### src/rtl/mul_div_unit.sv
// Iterative RV32M multiply/divide unit: one bit per clock, shift-add multiply and
// restoring divide on a shared 64-bit accumulator, with a start/busy/done handshake.
module mul_div_unit #(
  parameter int WIDTH = 32
) (
  input  logic             clk,
  input  logic             reset,
  input  logic             start,
  input  logic [2:0]       funct3,
  input  logic [WIDTH-1:0] op_a,
  input  logic [WIDTH-1:0] op_b,
  output logic             busy,
  output logic             done,
  output logic [WIDTH-1:0] result
);

  localparam int CNT_W = $clog2(WIDTH);
  localparam logic [CNT_W-1:0] LAST_ITER = CNT_W'(WIDTH - 1);

  // state    | meaning
  // S_IDLE   | waiting for start, operands captured on start
  // S_MUL    | one shift-add step per clock
  // S_DIV    | one restoring-divide step per clock
  // S_FINISH | sign-correct, register result, pulse done
  typedef enum logic [1:0] {S_IDLE, S_MUL, S_DIV, S_FINISH} state_t;

  state_t             state_q, state_d;
  logic [2:0]         f3_q, f3_d;
  logic [WIDTH-1:0]   b_q, b_d;
  logic [2*WIDTH-1:0] acc_q, acc_d;
  logic [CNT_W-1:0]   cnt_q, cnt_d;
  logic               neg_q, neg_d;
  logic               rem_neg_q, rem_neg_d;
  logic               special_q, special_d;
  logic [WIDTH-1:0]   special_val_q, special_val_d;
  logic [WIDTH-1:0]   result_q, result_d;
  logic               done_q, done_d;

  logic               a_signed, b_signed, a_neg, b_neg;
  logic [WIDTH-1:0]   a_mag, b_mag;
  logic               div_by_zero, div_ovf;
  logic [WIDTH:0]     mul_sum;
  logic [WIDTH:0]     rem_sh;
  logic               rem_ge;
  logic [WIDTH-1:0]   rem_diff;
  logic [2*WIDTH-1:0] prod_signed;
  logic [WIDTH-1:0]   quo_signed, rem_signed, fin_val;

  always_comb begin
    a_signed    = (funct3 == 3'b001) || (funct3 == 3'b010) ||
                  (funct3 == 3'b100) || (funct3 == 3'b110);
    b_signed    = (funct3 == 3'b001) || (funct3 == 3'b100) || (funct3 == 3'b110);
    a_neg       = a_signed && op_a[WIDTH-1];
    b_neg       = b_signed && op_b[WIDTH-1];
    a_mag       = a_neg ? -op_a : op_a;
    b_mag       = b_neg ? -op_b : op_b;
    div_by_zero = (op_b == '0);
    div_ovf     = !funct3[0] && (op_a == {1'b1, {(WIDTH-1){1'b0}}}) &&
                  (op_b == {WIDTH{1'b1}});

    mul_sum  = {1'b0, acc_q[2*WIDTH-1:WIDTH]} + (acc_q[0] ? {1'b0, b_q} : '0);
    // Shifted partial remainder can exceed WIDTH bits, but the difference never does.
    rem_sh   = acc_q[2*WIDTH-1:WIDTH-1];
    rem_ge   = rem_sh >= {1'b0, b_q};
    rem_diff = rem_sh[WIDTH-1:0] - b_q;

    prod_signed = neg_q ? -acc_q : acc_q;
    quo_signed  = neg_q ? -acc_q[WIDTH-1:0] : acc_q[WIDTH-1:0];
    rem_signed  = rem_neg_q ? -acc_q[2*WIDTH-1:WIDTH] : acc_q[2*WIDTH-1:WIDTH];
    if (special_q)          fin_val = special_val_q;
    else if (f3_q == 3'b000) fin_val = prod_signed[WIDTH-1:0];
    else if (!f3_q[2])       fin_val = prod_signed[2*WIDTH-1:WIDTH];
    else if (!f3_q[1])       fin_val = quo_signed;
    else                     fin_val = rem_signed;
  end

  always_comb begin
    state_d       = state_q;
    f3_d          = f3_q;
    b_d           = b_q;
    acc_d         = acc_q;
    cnt_d         = cnt_q;
    neg_d         = neg_q;
    rem_neg_d     = rem_neg_q;
    special_d     = special_q;
    special_val_d = special_val_q;
    result_d      = result_q;
    done_d        = 1'b0;

    unique case (state_q)
      S_IDLE: begin
        if (start) begin
          f3_d          = funct3;
          b_d           = b_mag;
          acc_d         = {{WIDTH{1'b0}}, a_mag};
          neg_d         = a_neg ^ b_neg;
          rem_neg_d     = a_neg;
          cnt_d         = '0;
          special_d     = 1'b0;
          special_val_d = '0;
          if (!funct3[2]) begin
            state_d = S_MUL;
          end else if (div_by_zero) begin
            special_d     = 1'b1;
            special_val_d = funct3[1] ? op_a : {WIDTH{1'b1}};
            state_d       = S_FINISH;
          end else if (div_ovf) begin
            special_d     = 1'b1;
            special_val_d = funct3[1] ? '0 : {1'b1, {(WIDTH-1){1'b0}}};
            state_d       = S_FINISH;
          end else begin
            state_d = S_DIV;
          end
        end
      end
      S_MUL: begin
        acc_d = {mul_sum, acc_q[WIDTH-1:1]};
        cnt_d = cnt_q + 1'b1;
        if (cnt_q == LAST_ITER) state_d = S_FINISH;
      end
      S_DIV: begin
        acc_d = rem_ge ? {rem_diff, acc_q[WIDTH-2:0], 1'b1}
                       : {rem_sh[WIDTH-1:0], acc_q[WIDTH-2:0], 1'b0};
        cnt_d = cnt_q + 1'b1;
        if (cnt_q == LAST_ITER) state_d = S_FINISH;
      end
      S_FINISH: begin
        result_d = fin_val;
        done_d   = 1'b1;
        state_d  = S_IDLE;
      end
      default: state_d = S_IDLE;
    endcase
  end

  always_ff @(posedge clk) begin
    if (reset) begin
      state_q       <= S_IDLE;
      f3_q          <= '0;
      b_q           <= '0;
      acc_q         <= '0;
      cnt_q         <= '0;
      neg_q         <= 1'b0;
      rem_neg_q     <= 1'b0;
      special_q     <= 1'b0;
      special_val_q <= '0;
      result_q      <= '0;
      done_q        <= 1'b0;
    end else begin
      state_q       <= state_d;
      f3_q          <= f3_d;
      b_q           <= b_d;
      acc_q         <= acc_d;
      cnt_q         <= cnt_d;
      neg_q         <= neg_d;
      rem_neg_q     <= rem_neg_d;
      special_q     <= special_d;
      special_val_q <= special_val_d;
      result_q      <= result_d;
      done_q        <= done_d;
    end
  end

  assign busy   = (state_q != S_IDLE);
  assign done   = done_q;
  assign result = result_q;

endmodule
### config.mk
export PLATFORM = asap7
export DESIGN_NAME = mul_div_unit
export DESIGN_NICKNAME = d
export VERILOG_FILES = /design/src/rtl/mul_div_unit.sv
export SDC_FILE = /design/constraint.sdc
export NUM_CORES = 1
export LEC_CHECK = 0
export BUFFER_PORTS_ARGS = -buffer_cell BUFx2_ASAP7_75t_R
export CAP_MARGIN = 20
export CORE_MARGIN = 1
export CORE_UTILIZATION = 43
export CORNER = TC
export DETAILED_ROUTE_END_ITERATION = 8
export GPL_ROUTABILITY_DRIVEN = 1
export REMOVE_ABC_BUFFERS = 1
export SLEW_MARGIN = 10
export SYNTH_ARGS = -nofsm -noshare
export SYNTH_HDL_FRONTEND = slang
export SYNTH_SLANG_ARGS = --single-unit
### constraint.sdc
# times in ps, capacitances in fF
create_clock -name clk -period 610 [get_ports clk]
set_clock_uncertainty 15 [all_clocks]
set_input_delay 30.5 -clock clk [delete_from_list [all_inputs] [get_ports clk]]
set_output_delay 30.5 -clock clk [all_outputs]
set_load 10 [all_outputs]
### asap7_excerpts/config.mk
# Excerpt of asap7/config.mk
# A value set with ?= is a default, which the design's own settings replace.
export DONT_USE_CELLS          = *x1p*_ASAP7* *xp*_ASAP7*
export DONT_USE_CELLS          += SDF* ICG*
export MIN_ROUTING_LAYER       ?= M2
export MIN_CLK_ROUTING_LAYER   ?= M4
export MAX_ROUTING_LAYER       ?= M7
### asap7_excerpts/tech.lef
# Excerpt of asap7/lef/asap7_tech_1x_201209.lef
LAYER M1
  TYPE ROUTING ;
  DIRECTION VERTICAL ;
  PITCH 0.036 ;
  WIDTH 0.018 ;
END M1
LAYER M2
  TYPE ROUTING ;
  DIRECTION HORIZONTAL ;
  WIDTH 0.018 ;
  PITCH 0.045 0.036 ;
END M2
LAYER M3
  TYPE ROUTING ;
  DIRECTION VERTICAL ;
  PITCH 0.036 ;
  WIDTH 0.018 ;
END M3
LAYER M4
  TYPE ROUTING ;
  DIRECTION HORIZONTAL ;
  PITCH 0.048 ;
  WIDTH 0.024 ;
END M4
LAYER M5
  TYPE ROUTING ;
  DIRECTION VERTICAL ;
  PITCH 0.048 ;
  WIDTH 0.024 ;
END M5
LAYER M6
  TYPE ROUTING ;
  DIRECTION HORIZONTAL ;
  PITCH 0.064 ;
  WIDTH 0.032 ;
END M6
LAYER M7
  TYPE ROUTING ;
  DIRECTION VERTICAL ;
  PITCH 0.064 ;
  WIDTH 0.032 ;
  TYPE ROUTING ;
  DIRECTION VERTICAL ;
END M7
# Excerpt of asap7/lef/asap7sc7p5t_28_R_1x_220121a.lef
SITE asap7sc7p5t
  CLASS CORE ;
  SIZE 0.054 BY 0.270 ;
END asap7sc7p5t
### asap7_excerpts/setRC.tcl
# Excerpt of asap7/setRC.tcl
# Resistance in kohm and capacitance in fF, per um of wire. Final timing uses extracted values instead.
set_layer_rc -layer M2 -resistance 4.62311E-02 -capacitance 1.84542E-01
set_layer_rc -layer M3 -resistance 3.63251E-02 -capacitance 1.53955E-01
set_layer_rc -layer M4 -resistance 2.03083E-02 -capacitance 1.89434E-01
set_layer_rc -layer M5 -resistance 1.93005E-02 -capacitance 1.71593E-01
set_layer_rc -layer M6 -resistance 1.18619E-02 -capacitance 1.76146E-01
set_layer_rc -layer M7 -resistance 1.25311E-02 -capacitance 1.47030E-01
set_wire_rc -signal -resistance 3.23151E-02 -capacitance 1.73323E-01
set_wire_rc -clock -resistance 5.13971E-02 -capacitance 1.44549E-01
### asap7_excerpts/cells.lib
/* Excerpt of the cell library that the flow read, with its values unchanged. Cells: for some kinds
   of gate, the type with the most instances after synthesis of the first run. It also covers part
   of the worst setup path after synthesis of the first run. Some of that path's arcs have their
   delay table, with only the index points near the path's slews and loads. Of an arc's conditions,
   only those that set its delay on the path are kept. The other tables are samples, cut to their
   first index points. Units and nominal conditions, the same in each file, are given once.
   Everything else is left out. */
/* asap7/lib/NLDM/asap7sc7p5t_AO_RVT_TT_nldm_211120.lib.gz */
library (asap7sc7p5t_AO_RVT_TT_nldm_211120) {
  delay_model : table_lookup;
  capacitive_load_unit (1,ff);
  leakage_power_unit : "1pW";
  time_unit : "1ps";
  voltage_unit : "1V";
  nom_temperature : 25;
  nom_voltage : 0.7;
  operating_conditions (PVT_0P7V_25C) {
    process : 1;
    temperature : 25;
    voltage : 0.7;
  }
  lu_table_template (delay_template_7x7_x1) {
    variable_1 : input_net_transition;
    variable_2 : total_output_net_capacitance;
  }
  power_lut_template (power_template_7x7_x1) {
    variable_1 : input_transition_time;
    variable_2 : total_output_net_capacitance;
  }
  cell (AO21x1_ASAP7_75t_R) {
    area : 0.08748;
    leakage_power () {
      value : 121.333;
    }
    pin (Y) {
      direction : output;
      function : "(A1 * A2) + (B)";
      internal_power () {
        related_pin : "B";
        when : "(!A1 * !A2)";
        rise_power (power_template_7x7_x1) {
          index_1 ("5, 10");
          index_2 ("0.72, 1.44");
          values ( \
            "0.101072, 0.105126", \
            "0.096912, 0.100737" \
          );
        }
      }
    }
    pin (A1) {
      direction : input;
      capacitance : 0.556025;
      rise_capacitance : 0.556025;
      fall_capacitance : 0.547479;
    }
    pin (A2) {
      direction : input;
      capacitance : 0.57002;
      rise_capacitance : 0.57002;
      fall_capacitance : 0.56961;
    }
    pin (B) {
      direction : input;
      capacitance : 0.570737;
      rise_capacitance : 0.56451;
      fall_capacitance : 0.570737;
    }
  }
  cell (AOI21x1_ASAP7_75t_R) {
    area : 0.11664;
    pin (Y) {
      direction : output;
      function : "(!A1 * !B) + (!A2 * !B)";
      timing () {
        related_pin : "A2";
        timing_sense : negative_unate;
        timing_type : combinational;
        cell_fall (delay_template_7x7_x1) {
          index_1 ("80, 160");
          index_2 ("0.36, 0.72");
          values ( \
            "15.6422, 17.7701", \
            "19.6547, 22.5813" \
          );
        }
      }
    }
    pin (A1) {
      direction : input;
      capacitance : 1.11252;
      rise_capacitance : 1.09883;
      fall_capacitance : 1.11252;
    }
    pin (A2) {
      direction : input;
      capacitance : 0.963289;
      rise_capacitance : 0.963289;
      fall_capacitance : 0.962465;
    }
    pin (B) {
      direction : input;
      capacitance : 1.13437;
      rise_capacitance : 1.13437;
      fall_capacitance : 1.1324;
    }
  }
}
/* asap7/lib/NLDM/asap7sc7p5t_INVBUF_RVT_TT_nldm_220122.lib.gz */
library (asap7sc7p5t_INVBUF_RVT_TT_nldm_211120) {
  lu_table_template (delay_template_7x7_x1) {
    variable_1 : input_net_transition;
    variable_2 : total_output_net_capacitance;
  }
  cell (BUFx2_ASAP7_75t_R) {
    area : 0.0729;
    leakage_power () {
      value : 136.426;
    }
    pin (Y) {
      direction : output;
      function : "A";
    }
    pin (A) {
      direction : input;
      capacitance : 0.534279;
      rise_capacitance : 0.534279;
      fall_capacitance : 0.53423;
    }
  }
  cell (INVx1_ASAP7_75t_R) {
    area : 0.04374;
    leakage_power () {
      value : 51.1588;
    }
    pin (Y) {
      direction : output;
      function : "!A";
      timing () {
        related_pin : "A";
        timing_sense : negative_unate;
        timing_type : combinational;
        cell_fall (delay_template_7x7_x1) {
          index_1 ("5, 10, 20, 40");
          index_2 ("0.72, 1.44");
          values ( \
            "6.00518, 8.39622", \
            "7.71302, 10.1596", \
            "10.1061, 13.3743", \
            "13.269, 17.8226" \
          );
        }
      }
    }
    pin (A) {
      direction : input;
      capacitance : 0.619928;
      rise_capacitance : 0.619928;
      fall_capacitance : 0.619647;
    }
  }
}
/* asap7/lib/NLDM/asap7sc7p5t_OA_RVT_TT_nldm_211120.lib.gz */
library (asap7sc7p5t_OA_RVT_TT_nldm_211120) {
  lu_table_template (delay_template_7x7_x1) {
    variable_1 : input_net_transition;
    variable_2 : total_output_net_capacitance;
  }
  cell (OA211x2_ASAP7_75t_R) {
    area : 0.11664;
    pin (Y) {
      direction : output;
      function : "(A1 * B * C) + (A2 * B * C)";
      timing () {
        related_pin : "B";
        timing_sense : positive_unate;
        timing_type : combinational;
        when : "(A1 * A2 * C)";
        cell_fall (delay_template_7x7_x1) {
          index_1 ("5, 10, 20");
          index_2 ("1.44, 2.88");
          values ( \
            "35.09, 39.0991", \
            "36.8354, 40.8781", \
            "40.1358, 44.159" \
          );
        }
      }
    }
    pin (A1) {
      direction : input;
      capacitance : 0.488092;
      rise_capacitance : 0.483123;
      fall_capacitance : 0.488092;
    }
    pin (A2) {
      direction : input;
      capacitance : 0.516908;
      rise_capacitance : 0.516651;
      fall_capacitance : 0.516908;
    }
    pin (B) {
      direction : input;
      capacitance : 0.393812;
      rise_capacitance : 0.393812;
      fall_capacitance : 0.387549;
    }
    pin (C) {
      direction : input;
      capacitance : 0.404454;
      rise_capacitance : 0.404454;
      fall_capacitance : 0.395856;
    }
  }
}
/* asap7/lib/NLDM/asap7sc7p5t_SEQ_RVT_TT_nldm_220123.lib */
library (asap7sc7p5t_SEQ_RVT_TT_nldm_220123) {
  lu_table_template (delay_template_7x7) {
    variable_1 : input_net_transition;
    variable_2 : total_output_net_capacitance;
  }
  cell (DFFHQNx1_ASAP7_75t_R) {
    area : 0.2916;
    pin (QN) {
      direction : output;
      function : "IQN";
      timing () {
        related_pin : "CLK";
        timing_sense : non_unate;
        timing_type : rising_edge;
        cell_rise (delay_template_7x7) {
          index_1 ("5, 10, 20");
          index_2 ("1.44, 2.88");
          values ( \
            "51.7585, 59.6949", \
            "53.4897, 61.4278", \
            "56.7494, 64.6866" \
          );
        }
      }
    }
    pin (CLK) {
      direction : input;
      capacitance : 0.474736;
      rise_capacitance : 0.474467;
      fall_capacitance : 0.474736;
    }
    pin (D) {
      direction : input;
      capacitance : 0.558822;
      rise_capacitance : 0.558822;
      fall_capacitance : 0.555706;
    }
    ff (IQN,IQNN) {
      clocked_on : "CLK";
      next_state : "!D";
    }
  }
}
/* asap7/lib/NLDM/asap7sc7p5t_SIMPLE_RVT_TT_nldm_211120.lib.gz */
library (asap7sc7p5t_SIMPLE_RVT_TT_nldm_211120) {
  lu_table_template (delay_template_7x7_x1) {
    variable_1 : input_net_transition;
    variable_2 : total_output_net_capacitance;
  }
  power_lut_template (power_template_7x7_x1) {
    variable_1 : input_transition_time;
    variable_2 : total_output_net_capacitance;
  }
  cell (AND4x1_ASAP7_75t_R) {
    area : 0.10206;
    pin (Y) {
      direction : output;
      function : "(A * B * C * D)";
      timing () {
        related_pin : "D";
        timing_sense : positive_unate;
        timing_type : combinational;
        cell_rise (delay_template_7x7_x1) {
          index_1 ("20, 40");
          index_2 ("0.72, 1.44");
          values ( \
            "32.0554, 36.2086", \
            "34.6562, 38.8643" \
          );
        }
      }
    }
    pin (A) {
      direction : input;
      capacitance : 0.59462;
      rise_capacitance : 0.593463;
      fall_capacitance : 0.59462;
    }
    pin (B) {
      direction : input;
      capacitance : 0.552521;
      rise_capacitance : 0.552521;
      fall_capacitance : 0.541169;
    }
    pin (C) {
      direction : input;
      capacitance : 0.549304;
      rise_capacitance : 0.549304;
      fall_capacitance : 0.53609;
    }
    pin (D) {
      direction : input;
      capacitance : 0.567779;
      rise_capacitance : 0.567779;
      fall_capacitance : 0.554802;
    }
  }
  cell (OR4x1_ASAP7_75t_R) {
    area : 0.10206;
    pin (Y) {
      direction : output;
      function : "(A) + (B) + (C) + (D)";
      timing () {
        related_pin : "C";
        timing_sense : positive_unate;
        timing_type : combinational;
        cell_rise (delay_template_7x7_x1) {
          index_1 ("10, 20");
          index_2 ("0.72, 1.44");
          values ( \
            "16.2213, 19.3257", \
            "19.4205, 22.5194" \
          );
        }
      }
    }
    pin (A) {
      direction : input;
      capacitance : 0.596175;
      rise_capacitance : 0.596175;
      fall_capacitance : 0.592498;
    }
    pin (B) {
      direction : input;
      capacitance : 0.551855;
      rise_capacitance : 0.541074;
      fall_capacitance : 0.551855;
    }
    pin (C) {
      direction : input;
      capacitance : 0.547777;
      rise_capacitance : 0.537029;
      fall_capacitance : 0.547777;
    }
    pin (D) {
      direction : input;
      capacitance : 0.567232;
      rise_capacitance : 0.554792;
      fall_capacitance : 0.567232;
    }
  }
  cell (XNOR2x2_ASAP7_75t_R) {
    area : 0.16038;
    leakage_power () {
      value : 236.537;
    }
    pin (Y) {
      direction : output;
      function : "(A * B) + (!A * !B)";
      internal_power () {
        related_pin : "B";
        when : "!A";
        rise_power (power_template_7x7_x1) {
          index_1 ("5, 10, 20");
          index_2 ("1.44, 2.88");
          values ( \
            "0.489691, 0.497529", \
            "0.485732, 0.493245", \
            "0.479902, 0.487415" \
          );
        }
      }
    }
    pin (A) {
      direction : input;
      capacitance : 0.972655;
      rise_capacitance : 0.968393;
      fall_capacitance : 0.972655;
    }
    pin (B) {
      direction : input;
      capacitance : 0.940348;
      rise_capacitance : 0.940348;
      fall_capacitance : 0.83577;
    }
  }
}
---- The excerpt's cells in the synthesized netlist of the first run ----
instances and area
  library cell                   number  area (um^2)
  AO21x1                         263     23.007
  XNOR2x2                        239     38.331
  BUFx2                          203     14.799
  INVx1                          182     7.961
  DFFHQNx1                       174     50.738
  OA211x2                        107     12.480
  AND4x1                         51      5.205
  AOI21x1                        48      5.599
  OR4x1                          42      4.287
  types not in the excerpt (31)  1067    113.491
  total                          2376    275.897

---- Slew, load and delay along the worst setup path after synthesis of the first run ----
No wires, ideal clock.
launch
  path type ............................... register to register
  clock arrival at the launching flip-flop .. 0.0 ps
arc by arc
  library cell  arc        edges         input slew (ps)  load (fF)  cell delay (ps)
  DFFHQNx1      CLK to QN  rise to rise  0.0              2.61       56.5
  BUFx2         A to Y     rise to rise  34.9             6.68       37.5
  BUFx2         A to Y     rise to rise  33.2             6.91       37.5
  BUFx2         A to Y     rise to rise  34.2             6.98       37.9
  BUFx2         A to Y     rise to rise  34.5             7.02       38.1
  BUFx2         A to Y     rise to rise  34.7             8.84       41.8
  BUFx2         A to Y     rise to rise  42.5             6.91       39.9
  NOR2x1        A to Y     rise to fall  34.4             1.49       20.6
  FAx1          CI to CON  fall to rise  21.2             3.66       47.0
  AOI21x1       A2 to Y    rise to fall  83.2             0.40       16.0
  OA211x2       C to Y     fall to fall  18.5             1.60       42.0
  OAI21x1       A1 to Y    fall to rise  16.2             1.65       17.6
  AND4x1        D to Y     rise to rise  23.2             1.36       36.2
  OA31x2        A1 to Y    rise to rise  20.2             2.62       35.6
  OA31x2        A3 to Y    rise to rise  18.6             2.61       32.1
  OR4x1         C to Y     rise to rise  18.6             0.62       18.5
  INVx1         A to Y     rise to fall  10.2             0.55       7.2
  OR4x1         B to Y     fall to fall  6.8              0.55       33.8
  OR3x1         C to Y     fall to fall  12.9             0.39       28.0
  OA211x2       B to Y     fall to fall  9.8              0.56       34.3
end of the path
  arrival time ............................ 658.2 ps
  data required time ...................... 588.2 ps
  slack ................................... -70.0 ps

==> summary by stage, run 1 <==
Synthesis
Each instance of the synthesized netlist takes up on average 0.116 um^2. The compound-cell area share of the yosys netlist is 0.307. The count of unique library cells instantiated by Yosys is 40.

Of the total synthesized cell area, the portion taken by full adders, half adders and majority gates is 0.0167. The predominant post-synthesis flop cell is DFFHQNx1_ASAP7_75t_R. Yosys attributes the largest share of cell area to DFFHQNx1_ASAP7_75t_R (18%), XNOR2x2_ASAP7_75t_R (14%), AO21x1_ASAP7_75t_R (8.3%), OA21x2_ASAP7_75t_R (5.5%), BUFx2_ASAP7_75t_R (5.4%). The synthesized netlist cell count is ~2400. For this run, the number of Yosys warnings is 1. Of all cell types, the one taking the most synthesized area is DFFHQNx1_ASAP7_75t_R. Of the total synthesized cell area, the portion taken by XOR and XNOR cells is 0.167.

Of the total synthesized cell area, the portion taken by AND, OR, NAND and NOR gates is 0.242. The dominant combinational cell family by area after synthesis is compound AO/OA/AOI/OAI gates. The async set-or-reset flop fraction in the synthesized netlist is 0. The synthesized design contains 174 register bits. The share of the synthesized area in the top cell type is 0.184.

In this run the cell area of the synthesized design comes to 276 um^2. The register area share after synthesis is 0.184.

Status
The run finished with clean final reports.

GRT
The first global-routing pass estimated 11.6 mm of wire. After global routing the overflow that remains totals 0. The global router's overall resource usage is 0.125. The number of global-route vias before repair is 20300. The maximum number of pins on one net before global-route repair is 100.

Cells and area
The library cells used most frequently in the layout, excluding fill and tap cells, are AO21x1_ASAP7_75t_R (263), XNOR2x2_ASAP7_75t_R (239), BUFx2_ASAP7_75t_R (184). The most common cell after layout, fill and taps aside is AO21x1_ASAP7_75t_R. The number of diodes added for antenna fixing is 0. In the final design database the tool counted roughly 2500 nets.

The area occupied by multi-input gates is ~200 um^2. The fraction of final layout cells sized beyond drive strength 1 is 0.438. The sequential cells in the finished layout cover a total of 50.8 um^2. The layout overhead on the synthesized area is 7.36%. The filler cells instantiated in the layout total 3276.

Clock tree
TritonCTS built the clock tree. The number of setup buffers added after CTS is 0. The clock slew at the register clock pins of the worst setup and hold paths is 19 ps. The number of buffers created by CTS is 17.

The number of buffers on the longest clock path is 2. In this run the number of H-tree levels came out at 4. Counting every sink on the clock net gives 174. The worst-skew pair later-pin latency is approximately 89 ps. The cell at the root of the clock tree is BUFx8_ASAP7_75t_R.

Setup path
Data on the critical path is required at its endpoint by about 650 ps. The kind of start point of the critical path is a register. Among all stages on the critical path, the largest delay is contributed by DFFHQNx3_ASAP7_75t_R. The arrival time of the worst setup path is 621 ps.

The critical path is of the reg2reg type. Walking the worst path, the cells encountered are BUFx6f -> NOR2x1 -> XNOR2x2 -> NAND2x1 -> OR2x2 -> OA222x2 -> OA31x2 -> OR4x1 -> NAND2x1 -> XNOR2x2 -> OA21x2 -> AOI221x1. STA classifies the critical path endpoint as a register.

In this design, the stage delay of the slowest critical-path cell is around 87 ps. The maximum fanout along the worst path is 71. The worst setup slack for register-to-register paths is ~33 ps.

Timing
At the pin with the least slew margin, the transition time is between 200 and 250 ps. The final worst-path setup slack is 32.9 ps. Setup violations remaining at the end of the flow were counted as 0.

The worst pin sits at a relative slew slack of 0.237. Of the available clock period, the critical path in the final layout requires 0.946. The final-report max-slew violation count is 0. The number of failing hold endpoints at the final stage came to 0.

Setup repair after global routing left no endpoint under its margin. The smallest clock period supported by the final layout is computed as a little under 600 ps. The peak clock frequency supported by timing is 1730 MHz.

Pwr
The peak supply drop is 4.19 mV. For this design the ratio of total power to cell area is 12800 nW/um^2. The post-route total power is 3.78 mW. The analysis attributes to cell leakage a power of 266 nW.

Die
The initial utilization of the core area, before any placement, comes to 0.435. The die is about 27 um wide. The floorplan step defined a die boundary enclosing 747 um^2.

In this run the core area contains 93 standard-cell rows. The die height is 27.3 um. After floorplanning, the core was sized to cover 635 um^2.

104 I/O pins were placed.

Route
In this run the remaining antenna-violating nets after routing total 0. The first detailed-routing pass took 5 iterations. In the routed layout, each cell is associated on average with a via count of 8.67. The routed length per placed instance is 2.93 um. The via count is 23400. After detailed routing, the M3 layer carries 3.89 mm of wire. Summed over all nets, wire length on M4 after detailed routing comes to 726 um.

For this block, wires on M2 add up to 3.12 mm. The routed wire length is 7.89 mm. The DRC violations left is 0. The first routing iteration left 602 violations.

Placement
Before CTS, the worst setup slack after placement is 47.8 ps. The sum of net half-perimeters after detailed placement is between 5 and 6 mm. The count of buffers from port buffering is between 100 and 150. The final RePlAce weighted congestion is 0.611.

Job
Across the run, the number of max-cap violations was 0.

Worst hold path
The classification of the worst-slack hold path is in2reg.
[cell usage after synthesis (5+ instances only)]
cell type,number
AND2x2_ASAP7_75t_R,104
AND3x1_ASAP7_75t_R,130
AND4x1_ASAP7_75t_R,51
AND5x1_ASAP7_75t_R,24
AO21x1_ASAP7_75t_R,263
AO221x1_ASAP7_75t_R,74
AO22x1_ASAP7_75t_R,31
AO32x1_ASAP7_75t_R,9
AOI211x1_ASAP7_75t_R,16
AOI21x1_ASAP7_75t_R,48
AOI22x1_ASAP7_75t_R,8
BUFx2_ASAP7_75t_R,203
DFFHQNx1_ASAP7_75t_R,174
INVx1_ASAP7_75t_R,182
MAJx2_ASAP7_75t_R,32
NAND2x1_ASAP7_75t_R,88
NOR2x1_ASAP7_75t_R,106
OA211x2_ASAP7_75t_R,107
OA21x2_ASAP7_75t_R,149
OA22x2_ASAP7_75t_R,5
OA33x2_ASAP7_75t_R,5
OAI21x1_ASAP7_75t_R,29
OR2x2_ASAP7_75t_R,82
OR3x1_ASAP7_75t_R,81
OR4x1_ASAP7_75t_R,42
OR5x1_ASAP7_75t_R,16
XNOR2x2_ASAP7_75t_R,239
XOR2x2_ASAP7_75t_R,48
[power by group]
part | switching [mW] | internal (mW)
registers | 0.195 | 0.503
logic | 1.29 | 1.41
clock network | 0.167 | 0.225
total | 1.65 | 2.13
[final timing paths]
path | start | end | cells after the start
setup / recovery | acc_q[0]$_SDFFE_PP0P_ | acc_q[61]$_SDFFE_PP0P_ | 12
hold / removal | reset | result[6]$_SDFFE_PP0P_ | 3
setup reg to reg | acc_q[0]$_SDFFE_PP0P_ | acc_q[61]$_SDFFE_PP0P_ | 12
hold reg to reg | result[8]$_SDFFE_PP0P_ | result[8]$_SDFFE_PP0P_ | 1
[layout make-up]
cell class / count / share of cell area
Tap cell: 233 / 0.0229
Timing Repair Buffer: 259 / 0.0690
Inverter: 182 / 0.0269
Sequential cell: 174 / 0.171
Clock inverter: 10 / 0.00650
Multi-Input combinational cell: 1814 / 0.682
Clock buffer: 22 / 0.0208
[sequential cells by signal (all words and copies together), names as in the netlist]
| register | flops |
|---|---|
| acc_q | 64 |
| b_q | 32 |
| cnt_q | 5 |
| done | 1 |
| f3_q | 3 |
| neg_q | 1 |
| rem_neg_q | 1 |
| result | 32 |
| special_q | 1 |
| special_val_q | 32 |
| state_q | 2 |
[what timing repair did]
| item | CTS | global route |
|---|---|---|
| resized for setup | 0 | 0 |
| hold buffers | 77 | 2 |
| endpoints found under the hold margin | 68 | 2 |
[critical path, delay by kind of cell (launching register included)]
family | cells | cell delay (ps)
XOR/XNOR | 2 | 82
buffers and inverters | 1 | 39
AO/OA/AOI/OAI | 4 | 107
flip-flops | 1 | 87
AND/OR/NAND/NOR | 5 | 154
[kinds of logic (layout without fill, tap and decap cells)]
kind of cell	Yosys count	in the layout
AOI/OAI and AO/OA	763	763
and+or+nand+nor	730	730
buffers and inverters	388	473
xor gates and xnor gates	287	287
DFF	174	174
adders and majority gates	34	34
[per-layer routing]
layer | vias to the layer above | track usage | part of all wire
M6 | 0 | 0 | 0
M7 | - | 0 | 0
M3 | 1483 | 0.260 | 0.49
M1 | 8589 | - | -
M2 | 13200 | 0.300 | 0.40
M5 | 0 | 0.0232 | 0.019
M4 | 105 | 0.0212 | 0.092
[stage by stage]
step / hold WS, ps / util / std cells / TNS (ps) / instance area (um^2)
after floorplan: 10.2 / - / 2170 / -14008 / 261
after global placement: 43.1 / 0.445 / 2583 / 0 / 282
after detailed placement: 42.9 / 0.445 / 2583 / 0 / 282
after CTS: 0.0193 / 0.467 / 2692 / 0 / 296
after global routing: 0.661 / 0.467 / 2694 / 0 / 296
final: 1.68 / 0.467 / 2694 / 0 / 296
Note: power is estimated with default switching activity, not from simulation.
==> inputs of run 2 (changes only) <==
PLACE_DENSITY_LB_ADDON = 0.15   (was unset)
TNS_END_PERCENT = 5   (was unset)
==> run 2 against run 1 <==
  * Flip-flop and latch count stayed put
  * Global-route usage increased by 0.083 points
  * Clock-buffer cell count down 1
  * Worst hold slack improved by 1.6 ps
  * Combinational power is essentially flat
  * Non-clock buffer count increased by 22
  * First-iteration DRC count increased by 1.8%
  * Power rose by 0.62%
  * Design area rose by 0.87%
  * Final cell count grew 0.82%
  * Core utilization is 0.41 points higher
==> summary by stage, run 2 (synthesis results as in run 1) <==
Status
The flow ran to the end, and the final reports show no timing, DRC or antenna violations.

Cells and area
The most common cell after layout, fill and taps aside is AO21x1_ASAP7_75t_R. The post-route cell area is roughly 300 um^2. The core utilization of the finished layout is 0.471. The number of flip-flops in the largest register is 64. In the final design database the tool counted 2542 nets. 0 antenna diodes ended up in the layout. The register with the most flip-flops in the final layout is acc_q.

In the layout the commonest cells are AO21x1_ASAP7_75t_R (263), XNOR2x2_ASAP7_75t_R (239), BUFx2_ASAP7_75t_R (193). The layout overhead on the synthesized area is 8.30%. Of the cells placed in the final design, the portion with a size suffix greater than 1 is 0.443.

Worst hold path
The worst hold path was traced through 4 stages. The min-delay analysis places its worst path in the category in2reg. The beginning of the worst hold path is funct3[0]. For hold timing, the worst endpoint is b_q[31]$_SDFFE_PP0P_.

Setup path
The timing startpoint of the critical path is acc_q[0]$_SDFFE_PP0P_. The maximum fanout along the worst path is slightly above 70. Across all register-to-register paths, the minimum setup slack is 44 ps.

The category of the most critical setup path is reg2reg. The worst setup path is launched from a register. The path depth of the worst reg2reg path is 12. The arrival time of the worst setup path is 610 ps. The startpoint identified for the worst register-to-register timing path is acc_q[0]$_SDFFE_PP0P_. The endpoint identified for the worst register-to-register timing path is acc_q[61]$_SDFFE_PP0P_. STA classifies the critical path endpoint as a register. STA puts the critical path data required time at 653 ps.

Pwr
The switching share of power is 0.435. The sequential share of power is 0.180. The power per unit of standard cell area is 12700 nW/um^2.

Summed over all cells, the static leakage comes to 269 nW. The switching power total is 1.65 mW. The clock power share is 0.108. The post-route total power is between 3 and 4 mW. The fraction of power consumed by combinational cells is 0.712. The peak supply drop is between 4 and 5 mV. The cell-internal power is 2.15 mW.

GRT
The maximum number of pins on one net before global-route repair is 100. The wire length of the first global-routing pass is 11.7 mm. The number of global-route vias before repair came to 20200. The M3 demand-to-capacity share in global routing is 0.262. In the global route stage, M2 resource usage came out at 0.301. The highest-utilization routing layer at the global route stage is M2. Across every metal layer, demand over resource in global routing totals 0.126.

For this run, global-route usage on M4 was measured as 0.0259. After global routing the overflow that remains totals 0.

Die
The die area is 747 um^2. The initial core utilization is 0.435. The horizontal die dimension is approximately 27 um. The total I/O pin count is 104.

The floorplan step defined a core boundary enclosing between 600 and 700 um^2. The row count is 93. From bottom edge to top edge, the die measures 27.3 um.

Job
The tool flagged a number of max-cap violations equal to 0.

Route
The detailed router placed roughly 23000 vias in this run. In the routed design, unresolved DRC markers number 0. The amount of wire on M4 after detailed routing is between 700 and 800 um.

Using the TritonRoute via totals, the vias-per-cell ratio works out to 8.54. The routed length per placed instance is about 2.9 um. The first-pass iteration count of the detailed router is 5. The routed wire length is 7.96 mm. The first routing iteration left 613 violations.

The detail route stage leaves a number of antenna-violating nets equal to 0. The M2 layer wirelength in the final routing is 3.16 mm. Wire segments on M3 add up to 3.96 mm in the final route.

Timing
The number of failing hold endpoints at the final stage is 0. The final-report setup violation count is 0. Counting I/O delays and the setup requirement, the final critical path takes approximately 570 ps. In the finished design, the share of the clock period the worst path needs comes to 0.929.

Setup repair after global routing left no endpoint under its margin. Derived from the worst setup path, the maximum achievable clock frequency is between 1500 and 2000 MHz. Setup total negative slack on the finished layout was measured at 0 ps. The actual slew at the worst max-slew pin is 312 ps. Measured against its own limit, the worst slew margin works out to 0.0250.

The final-report max-slew violation count came to 0. The worst hold slack is 3.31 ps.

Clock tree
The number of buffers created by CTS is 17. The TritonCTS clock tree is done. In this run, post-CTS hold repair placed a little under 90 buffers. CTS placed an instance of BUFx8_ASAP7_75t_R at the clock tree root.

The H-tree was split into 4 levels. The number of setup buffers added after CTS is 0. The post-CTS resize count is 0. After clock tree synthesis, the clock-pin slew on the worst setup and hold paths is 16 ps. In this run the deepest clock path goes through 2 buffers.

The clock net in this run drives a total of 174 sinks. For the worst-skew pair, the clock arrives at the later sink with an insertion delay of 91 ps.

Placement
The count of buffers added on input and output ports is 103. At the end of routability-driven placement, the weighted congestion stood at 0.604. The wire-length estimate of the detail-placed layout is 5.87 mm. The placed instances occupy a cell area of 283 um^2.
==> run 2: area by class of cell <==
cell class              count  area (um^2)
fillers                  3344          336
multi-input cells        1814          202
flip-flops and latches    174         50.8
repair buffers            281         22.3
inverters                 182         7.98
well taps                 233         6.79
clock buffers              21         6.33
clock inverters            11         2.51
==> run 2: per-layer routing <==
metal,vias up,part of all wire
M7,-,0
M3,1497,0.50
M1,8633,-
M5,0,0.014
M6,0,0
M2,13000,0.40
M4,104,0.091
==> run 2: critical path: stages (launching register included) <==
cell                  delay (ps)
DFFHQNx3_ASAP7_75t_R          87
BUFx6f_ASAP7_75t_R            39
NOR2x1_ASAP7_75t_R            39
XNOR2x2_ASAP7_75t_R           42
NAND2x1_ASAP7_75t_R           19
OR2x2_ASAP7_75t_R             29
OA222x2_ASAP7_75t_R           31
OA31x2_ASAP7_75t_R            36
OR4x1_ASAP7_75t_R             42
NAND2x1_ASAP7_75t_R           22
XNOR2x2_ASAP7_75t_R           39
OA21x2_ASAP7_75t_R            24
AOI221x1_ASAP7_75t_R          15
==> run 2: metrics by stage <==
| step | setup slack [ps] | std cells |
|---|---|---|
| 6_report | 43.6 | 2716 |
| 5_1_grt | 27.0 | 2716 |
| 4_1_cts | 63.0 | 2714 |
| 3_5_place_dp | 41.9 | 2595 |
| 3_3_place_gp | 48.9 | 2595 |
| 2_1_floorplan | -327 | 2170 |
==> run 2: power groups by stage <==
| stage | clock network (mW) | logic (mW) | registers (mW) |
|---|---|---|---|
| after floorplan | 0 | 2.15 | 0.761 |
| after global placement | 0 | 2.66 | 0.693 |
| after detailed placement | 0 | 2.67 | 0.695 |
| after CTS | 0.412 | 2.69 | 0.683 |
| after global routing | 0.424 | 2.79 | 0.695 |
| final | 0.409 | 2.71 | 0.687 |
==> run 2: worst max path at each step <==
stage / slack (ps) / cells after the start / end
4_1_cts: 63 / 13 / acc_q[57]$_SDFFE_PP0P_
6_report: 44 / 12 / acc_q[61]$_SDFFE_PP0P_
3_5_place_dp: 42 / 13 / special_val_q[26]$_SDFFE_PP0P_
2_1_floorplan: -327 / 11 / acc_q[60]$_SDFFE_PP0P_
5_1_grt: 27 / 12 / acc_q[61]$_SDFFE_PP0P_
3_3_place_gp: 49 / 13 / special_val_q[2]$_SDFFE_PP0P_
